===== src/rtl/mul_result_queue.sv =====
// Result stage behind the 64x64 signed multiplier.
// Formats LO/HI/SAT and buffers results for writeback.
module mul_result_queue #(
    parameter int DATA_W = 64,
    parameter int TAG_W  = 5,
    parameter int DEPTH  = 2
) (
    input  logic                clk,
    input  logic                rst_n,
    input  logic                in_valid,
    output logic                in_ready,
    input  logic [2*DATA_W-1:0] prod,
    input  logic                ovf,
    input  logic [1:0]          op,
    input  logic [TAG_W-1:0]    in_tag,
    output logic                out_valid,
    input  logic                out_ready,
    output logic [DATA_W-1:0]   out_data,
    output logic [TAG_W-1:0]    out_tag,
    output logic                out_ovf,
    output logic                ovf_sticky,
    input  logic                clr_sticky
);

    localparam int PTR_W = (DEPTH > 1) ? $clog2(DEPTH) : 1;
    localparam int CNT_W = PTR_W + 1;

    localparam logic [1:0] OP_HI  = 2'b01;
    localparam logic [1:0] OP_SAT = 2'b10;

    localparam logic [DATA_W-1:0] SAT_MAX = {1'b0, {(DATA_W-1){1'b1}}};
    localparam logic [DATA_W-1:0] SAT_MIN = {1'b1, {(DATA_W-1){1'b0}}};

    logic [DATA_W-1:0] mem_data [DEPTH];
    logic [TAG_W-1:0]  mem_tag  [DEPTH];
    logic              mem_ovf  [DEPTH];

    logic [PTR_W-1:0]  wr_ptr;
    logic [PTR_W-1:0]  rd_ptr;
    logic [CNT_W-1:0]  count;
    logic              live;
    logic [DATA_W-1:0] fmt_data;
    logic              push;
    logic              pop;

    // in_ready comes only from registered state; live holds it low in reset
    assign in_ready  = live && (count != CNT_W'(DEPTH));
    assign out_valid = (count != '0);
    assign push      = in_valid && in_ready;
    assign pop       = out_valid && out_ready;

    // Result formatting from the raw product; op=11 falls through to LO
    always_comb begin
        fmt_data = prod[DATA_W-1:0];
        case (op)
            OP_HI:  fmt_data = prod[2*DATA_W-1:DATA_W];
            OP_SAT: begin
                if (ovf)
                    fmt_data = prod[2*DATA_W-1] ? SAT_MIN : SAT_MAX;
            end
            default: fmt_data = prod[DATA_W-1:0];
        endcase
    end

    // Entry storage, written on push only; never reset
    always_ff @(posedge clk) begin
        if (push) begin
            mem_data[wr_ptr] <= fmt_data;
            mem_tag[wr_ptr]  <= in_tag;
            mem_ovf[wr_ptr]  <= ovf;
        end
    end

    // Pointers, occupancy and the post-reset ready flag
    always_ff @(posedge clk or negedge rst_n) begin
        if (!rst_n) begin
            wr_ptr <= '0;
            rd_ptr <= '0;
            count  <= '0;
            live   <= 1'b0;
        end else begin
            live <= 1'b1;
            if (push)
                wr_ptr <= wr_ptr + PTR_W'(1);
            if (pop)
                rd_ptr <= rd_ptr + PTR_W'(1);
            if (push && !pop)
                count <= count + CNT_W'(1);
            else if (pop && !push)
                count <= count - CNT_W'(1);
        end
    end

    // Sticky overflow: a new overflow beats a same-cycle clear
    always_ff @(posedge clk or negedge rst_n) begin
        if (!rst_n)
            ovf_sticky <= 1'b0;
        else if (push && ovf)
            ovf_sticky <= 1'b1;
        else if (clr_sticky)
            ovf_sticky <= 1'b0;
    end

    // Head entry drives the outputs; zeros when empty
    always_comb begin
        out_data = '0;
        out_tag  = '0;
        out_ovf  = 1'b0;
        if (out_valid) begin
            out_data = mem_data[rd_ptr];
            out_tag  = mem_tag[rd_ptr];
            out_ovf  = mem_ovf[rd_ptr];
        end
    end

endmodule

===== config.mk =====
export PLATFORM = asap7
export DESIGN_NAME = mul_result_queue
export DESIGN_NICKNAME = d
export VERILOG_FILES = /design/src/rtl/mul_result_queue.sv
export SDC_FILE = /design/constraint.sdc
export NUM_CORES = 1
export LEC_CHECK = 0
export CAP_MARGIN = 5
export CORE_ASPECT_RATIO = 2
export CORE_MARGIN = 0.75
export CORE_UTILIZATION = 23
export CORNER = WC
export DETAILED_ROUTE_END_ITERATION = 10
export DONT_BUFFER_PORTS = 1
export SETUP_SLACK_MARGIN = 20.0
export SYNTH_ARGS = -nofsm -noshare
export SYNTH_HDL_FRONTEND = slang
export SYNTH_SLANG_ARGS = --single-unit
export TNS_END_PERCENT = 5

===== constraint.sdc =====
# times in ps, capacitances in fF
create_clock -name clk -period 940 [get_ports clk]
set_input_delay 47 -clock clk [delete_from_list [all_inputs] [get_ports clk]]
set_output_delay 47 -clock clk [all_outputs]
set_load 2 [all_outputs]

# --- Word level (Yosys, flattened, before mapping) ---
# Memories as Yosys holds them, arrays and structs flattened.
# Cells that the tools add are included.
# Widths: inputs -> output; s select.
totals:
  n_memories: 3
  inputBits: 141
  ram_bits: 140
  ff_bits: 6
  wordCells: 38
  output_inout_bits: 73
op_classes:
  n_addsub: 4
  n_eq_ne: 3
  muxes: 12
  reduce_logical: 11
memory_table:
  columns: ["name", "depth", "word_bits", "rd", "rd_clocked_by_memory_dff", "write_ports", "line", "rtl"]
  rows:
  - ["mem_data", 2, 64, 1, 0, 1, "34", "logic [DATA_W-1:0] mem_data [DEPTH];"]
  - ["mem_tag", 2, 5, 1, 0, 1, "35", "logic [TAG_W-1:0] mem_tag [DEPTH];"]
  - ["mem_ovf", 2, 1, 1, 0, 1, "36", "logic mem_ovf [DEPTH];"]
ops:
  columns: ["operator", "n"]
  rows:
  - ["$mux 64", 3]
  - ["$pmux 64 s2", 1]
  - ["$logic_and 1x1->1", 6]
  - ["$reduce_bool 2->1", 3]
  - ["$mux 1", 5]
  - ["$mux 5", 1]
  - ["$mux 2", 2]
  - ["$add 1x1->1 const B", 2]
  - ["$add 2x1->2 const B", 1]
  - ["$eq 2x1->1 const B", 1]
  - ["$eq 2x2->1 const B", 1]
  - ["$logic_not 1->1", 2]
  - ["$ne 2x2->1 const B", 1]
  - ["$sub 2x1->2 const B", 1]

# --- Longest topological paths before layout ---
# Gate-level depths: netlist (run 1).
depth:
  ltp_word: 7
  depth_mapped: 7
  depth_no_buf: 4

# --- Worst setup path before layout (run 1) ---
# OpenSTA, ideal clock, no wires.
synth_timing:
  path_type: "register to register"
  startpoint: "register count[0]"
  endpoint: "memory mem_data[0][18]"
  setup_time_ps: 28.2
  slack_ps: 575.5
  t_arrival_ps: 336.3
  t_required_ps: 911.8
  stages_incl_launch_ff: 7
  path_cell_list: "DFFASRHQNx1 -> INVx3 -> OA211x2 -> NAND2x1 -> BUFx2 -> BUFx3 -> OA21x2"
synth_between:
  elab_chain_cells: 5
synth_lines:
  columns: ["item", "line", "rtl"]
  rows:
  - ["start, declared", "40", "logic [CNT_W-1:0] count;"]
  - ["start signal, assigned", "88", "count <= count + CNT_W'(1);"]
  - ["start signal, assigned", "90", "count <= count - CNT_W'(1);"]
  - ["$ne 2x2->1", "47", "assign in_ready = live && (count != CNT_W'(DEPTH));"]
  - ["$logic_and 1x1->1", "47", null]
  - ["$logic_and 1x1->1", "49", "assign push = in_valid && in_ready;"]
  - ["$mux 1", "67", "if (push) begin"]
  - ["$mux 1 (implied by the code)", "68", "mem_data[wr_ptr] <= fmt_data;"]
  - ["end, declared", "34", null]
# No other way between the ends.

# --- Worst setup path after layout (run 1) ---
layout_timing:
  startpoint: "register count[0]"
  endpoint: "output out_data[2]"
layout_between:
  elab_chain_cells: 2
layout_lines:
  columns: ["item", "line", "rtl"]
  rows:
  - ["$reduce_bool 2->1", "48", "assign out_valid = (count != '0);"]
  - ["via out_valid", "16", "output logic out_valid,"]
  - ["$mux 64", "109", "if (out_valid) begin"]
  - ["end, declared", "18", "output logic [DATA_W-1:0] out_data,"]
# The timed path passes the listed nets, and every way through them passes these cells.

==> impl_metrics.ini, run 1 <==
[status]
outcome = complete, no violations

[setup_path]
path_buf_inv = 1
cp.required_ps = 893
reg2reg_depth = 6
crit_chain = NAND2x1, BUFx3, OA211x2
path_max_fanout = 53
critPathCaptureType = primary output
critPathArrivalTime_ps = 603
worst_setup_path_start_kind = register
cp_slowest_stage_delay_ps = 133
reg2reg_to = mem_data[0][56]
path_class = reg -> out
slowest_stage = NAND2x1
rr_startpoint = count[1]
cp_top_family = simple AND/OR/NAND/NOR gates
reg2reg_slack_ps = 334

[global_route]
grt_pass1_vias = 9311
grt_pass1_wl_um = 5530
grt_util_all_layers_pct = 7.05
grt_max_degree = 87
grt-ovfl-total = 0

[placement]
routabilityCongestion = 0.524
pre_cts_ws_ps = 348
dp_hpwl_um = 2620
port_buffers = 0

[floorplanning]
die_w_um = 18.3
die_h_um = 35.2
core_area_um2 = 562
die-area_um2 = 645
rows = 124
start_util_pct = 23.2
top_level_ports = 214

[timing]
fmaxAchievable_mhz = 1540
max_slew_margin_pct = 17.8
finalSetupViolCount = 0
rsz0062_at_grt = no
fin_skew_ps = 9.99
drv_slew = 0
hold_viol_final = 0
setup-tns-final_ps = 0
timing.final.ws_setup_ps = 290
tightest_slew_ps = 263
fin_crit_sh_pct = 69.2
min_period_ps = 650

[clock_network]
cts_tree = built
clk_pin_slew_ps = 20
clk_path_buf_depth = 2
cts_buffers = 17
cts_sinks = 146
root_buffer = BUFx8
htree_num_levels = 4
clock_latency_ps = 115
post-cts-setup-buffers = 0

[route]
via_count = 10200
drt-wirelength-per-cell_um = 2.86
routed_wl_um = 3790
antenna_left = 0
drc = 0
routed_via_density = 7.65
drt-initial-drc-count = 279
drt_first_pass_iters = 4

[logic_synthesis]
synth.most_common_cell = BUFx2
synth-main-ff-cell = DFFHQNx1
yosysWarnings = 1
syn_inst = 1047
synth_comb_area_leader = compound AO/OA/AOI/OAI gates
synth_compound_area_share_pct = 42.3
synth_top_area_share_pct = 31.3
ys_types = 29
synth_xor_area_share_pct = 0.492
yosys.area.top_type = DFFHQNx1
ys_ff_latch = 146
synth_area_leaders = DFFHQNx1 (31%), OA21x2 (10%), BUFx2 (9.1%)
synthArstFlopShare_pct = 4.11
yosysSeqAreaShare_pct = 33.0
netlist_area_um2 = 130
synth_adder_area_share_pct = 0
postSynthAreaPerCell_um2 = 0.125
yosys-top-cells-count = BUFx2 (162), DFFHQNx1 (140), OA21x2 (130), INVx1 (78), NAND2x1 (73)
synth_simple_gate_area_share_pct = 10.3

[power]
leakage_nw = 1490
finalPower_mw = 0.970
peakVddDrop_uv = 2370
powerDensity_nw_per_um2 = 6620

[flow_run]
cap_violations = 0

[min_path]
hold_depth = 4
min_to = mem_data[1][41]
min_from = prod[41]
hold_class = in -> reg

[cells_and_area]
drive_above_1_share_pct = 43.3
syn_to_final_growth_pct = 12.3
final_nets = 1208
diodes = 0
## logic make-up after synthesis
family                 after synthesis
buffers and inverters              264
other                                1
AND/OR/NAND/NOR                    152
flip-flops                         146
XOR/XNOR                             4
AO/OA/AOI/OAI                      480
## worst register-to-register path: cells and delay by family, from the launching register on
family                 cells  stage delay [ps]
AOI/OAI and AO/OA          3              247
buffers and inverters      3              235
DFF                        1              114
## power by group
| group | switching [mW] | internal, mW |
|---|---|---|
| combinational | 0.235 | 0.210 |
| sequential | 0.0437 | 0.280 |
| clock | 0.0770 | 0.123 |
## area by class of cell
type                    instances  area, µm²
inverters                      80       3.63
clock inverters                12       3.30
repair buffers                179       13.2
multi-input cells             636       69.3
well taps                     248       7.23
clock buffers                  20       6.39
tie cells                       7      0.306
fillers                      2407        416
flip-flops and latches        146       43.1
## layer usage
layer	wire (µm)	part of all wire (%)	GRT usage [%]
M7	0	0	0
M6	0	0	0
M5	145	3.8	2.32
M4	423	11	2.81
M3	1930	51	15.2
M2	1290	34	13.9
## metrics by stage
stage | instances | hold WS, ps | utilization [%] | instance area, µm²
detailed placement | 1133 | 19.1 | 22.2 | 125
finish | 1328 | 4.34 | 26.1 | 146
floorplan | 1053 | 18.8 | - | 131
global route | 1328 | 0.813 | 26.1 | 146
global placement | 1133 | 19.0 | 22.2 | 125
CTS | 1328 | 0.179 | 26.1 | 146
## registers in the layout (all words and copies together) (netlist names)
| register | count |
|---|---|
| wr_ptr | 1 |
| rd_ptr | 1 |
| mem_ovf | 2 |
| ovf_sticky | 1 |
| mem_tag | 10 |
| live | 1 |
| count | 2 |
| mem_data | 128 |
## how the worst max path moves through the flow
stage	start	to	slack, ps	depth (start not counted)
global route	count[0]	out_data[6]	254	3
detailed placement	count[0]	mem_data[1][30]	348	5
global placement	count[0]	mem_data[1][29]	354	5
floorplan	count[0]	mem_data[0][18]	575	6
finish	count[0]	out_data[2]	290	3
CTS	count[0]	out_data[62]	274	3
## repair_timing
action                                  CTS  global route
endpoints found under the setup margin    0             0
resized for setup                         0             0
hold buffers                            163             0
endpoints found under the hold margin   149             0
## cell usage in the layout (no fill, tap or decap), types with 3 or more instances in the layout
master / instances
AO21x1: 54
AOI21x1: 56
AND2x2: 42
OAI21x1: 39
OA21x2: 130
BUFx2: 174
BUFx3: 3
INVx1: 75
AOI211x1: 25
NAND2x1: 73
BUFx16f: 16
DFFASRHQNx1: 6
AO32x1: 65
XNOR2x2: 4
OA211x2: 72
TIEHIx1: 7
DFFHQNx1: 140
CKINVDCx6p67: 3
AND3x1: 30
CKINVDCx5p33: 5
AO221x1: 38
No activity file was read; power rests on OpenSTA's default activity.
==> run 2, diff against run 1 <==
- clock period: 940 -> 673 ps (I/O delays scaled with it)
==> run 2 against run 1 <==
Net effect: sequential cell count unchanged; sequential share of layout area decreased by 0.93 points; global-route usage increased by 0.14 points; final cell count increased by 5.6%; non-clock buffer count increased by 74; clock power increased by 43%; critical endpoint is now mem_data[0][40]; largest power group unchanged.
==> impl_metrics.ini, run 2 (same netlist as run 1, synthesis figures left out) <==
[status]
outcome = complete, no violations

[placement]
port_buffers = 0
routabilityCongestion = 0.519
post-place-cells = 1138
place_area_um2 = 125
pre_cts_ws_ps = 154
dp_hpwl_um = 2610

[timing]
tightest_slew_ps = 251
fin_skew_ps = 8.47
hold_viol_final = 0
finalSetupViolCount = 0
timing.final.ws_setup_ps = 133
min_period_ps = 540
max_slew_margin_pct = 21.4
fin_crit_sh_pct = 80.2
fmaxAchievable_mhz = 1850
setup-tns-final_ps = 0
drv_slew = 0
rsz0062_at_grt = no

[setup_path]
cp.required_ps = 778
reg2reg_slack_ps = 133
reg2reg_depth = 5
rr_startpoint = wr_ptr
reg2reg_to = mem_data[0][40]
path_max_fanout = 63
critPathCaptureType = register
worst_setup_path_start_kind = register
critPathArrivalTime_ps = 645
path_class = reg -> reg

[cells_and_area]
final_nets = 1282
fill_cells = 2415
largestRegisters = mem_data (128), mem_tag (10)
seq_area_um2 = 43.1
diodes = 0
top_register = mem_data
fin_cells = 1402
largest_reg_flops = 128
syn_to_final_growth_pct = 16.0
drive_above_1_share_pct = 47.0
final_common_cell = BUFx2
final_cell_area_um2 = 151
multi_input_area_um2 = 69.3
layout_common_cells = BUFx2 (243), DFFHQNx1 (140), OA21x2 (130), INVx1 (75), NAND2x1 (73)

[clock_network]
cts_sinks = 146
cts_buffers = 17
holdBufCountCts = 232
htree_num_levels = 4
cts_tree = built
clk_pin_slew_ps = 20
post-cts-setup-buffers = 0
ctsResizeCount = 0
clock_latency_ps = 115
clk_path_buf_depth = 2
root_buffer = BUFx8

[flow_run]
cap_violations = 0

[floorplanning]
die_h_um = 35.2
die-area_um2 = 645
rows = 124
die_w_um = 18.3
core_area_um2 = 562
start_util_pct = 23.2
top_level_ports = 214

[route]
drt-initial-drc-count = 243
drc = 0
antenna_left = 0
routed_via_density = 7.41
drt-wirelength-per-cell_um = 2.76
via_count = 10400
drt_first_pass_iters = 4
routed_wl_um = 3870

[global_route]
grt_pass1_wl_um = 5610
grt-ovfl-total = 0
grt_pass1_vias = 9493
grt_util_all_layers_pct = 7.18
grt_max_degree = 68

[power]
leakage_nw = 1580
peakVddDrop_uv = 2600
finalPower_mw = 1.37
powerDensity_nw_per_um2 = 9090

[min_path]
min_to = mem_data[1][14]
hold_depth = 3
hold_class = in -> reg
min_from = prod[14]
## run 2: cell types whose count changed in the layout (fill, tap and decap cells not counted), sizes merged
cell / change
INV: +3
CKINVDC: -5
BUF: +76
## run 2: worst max-delay path by stage
stage	from	to	cells past startpoint	slack, ps
floorplan	count[0]	mem_data[0][18]	6	308
global placement	count[0]	mem_data[1][25]	5	165
detailed placement	count[0]	mem_data[1][27]	5	154
CTS	wr_ptr	mem_data[0][41]	5	147
global route	wr_ptr	mem_data[0][40]	5	117
finish	wr_ptr	mem_data[0][40]	5	133
## run 2: power breakdown
| part | total [mW] | internal, mW | switching, mW |
|---|---|---|---|
| clock network | 0.287 | 0.183 | 0.104 |
| logic | 0.634 | 0.304 | 0.329 |
| registers | 0.453 | 0.391 | 0.0623 |
## run 2: layer usage
layer	routed length, µm	share of wire [%]	global-route usage (%)
M7	0	0	0
M6	1	0.026	0
M5	143	3.7	2.34
M4	458	12	3.02
M3	1950	50	15.3
M2	1320	34	14.2
## run 2: worst max-delay path: stages (launching register included)
cell and delay [ps]:
DFFASRHQNx1 152, INVx4 79, BUFx5 107, OA21x2 77, AOI21x1 16, BUFx2 39
## run 2: through the flow
step	hold WS [ps]	utilization, %
after floorplan	5.40	-
after global placement	5.67	22.3
after detailed placement	5.69	22.3
after CTS	0.300	26.9
after global routing	1.85	26.9
final	2.97	26.9
## run 2: area by class of cell
type	instances	area share (%)
Multi-Input combinational cell	636	45.8
Sequential cell	146	28.5
Timing Repair Buffer	253	12.4
Tap cell	248	4.78
Clock buffer	22	4.56
Inverter	80	2.40
Clock inverter	10	1.31
Tie cell	7	0.202
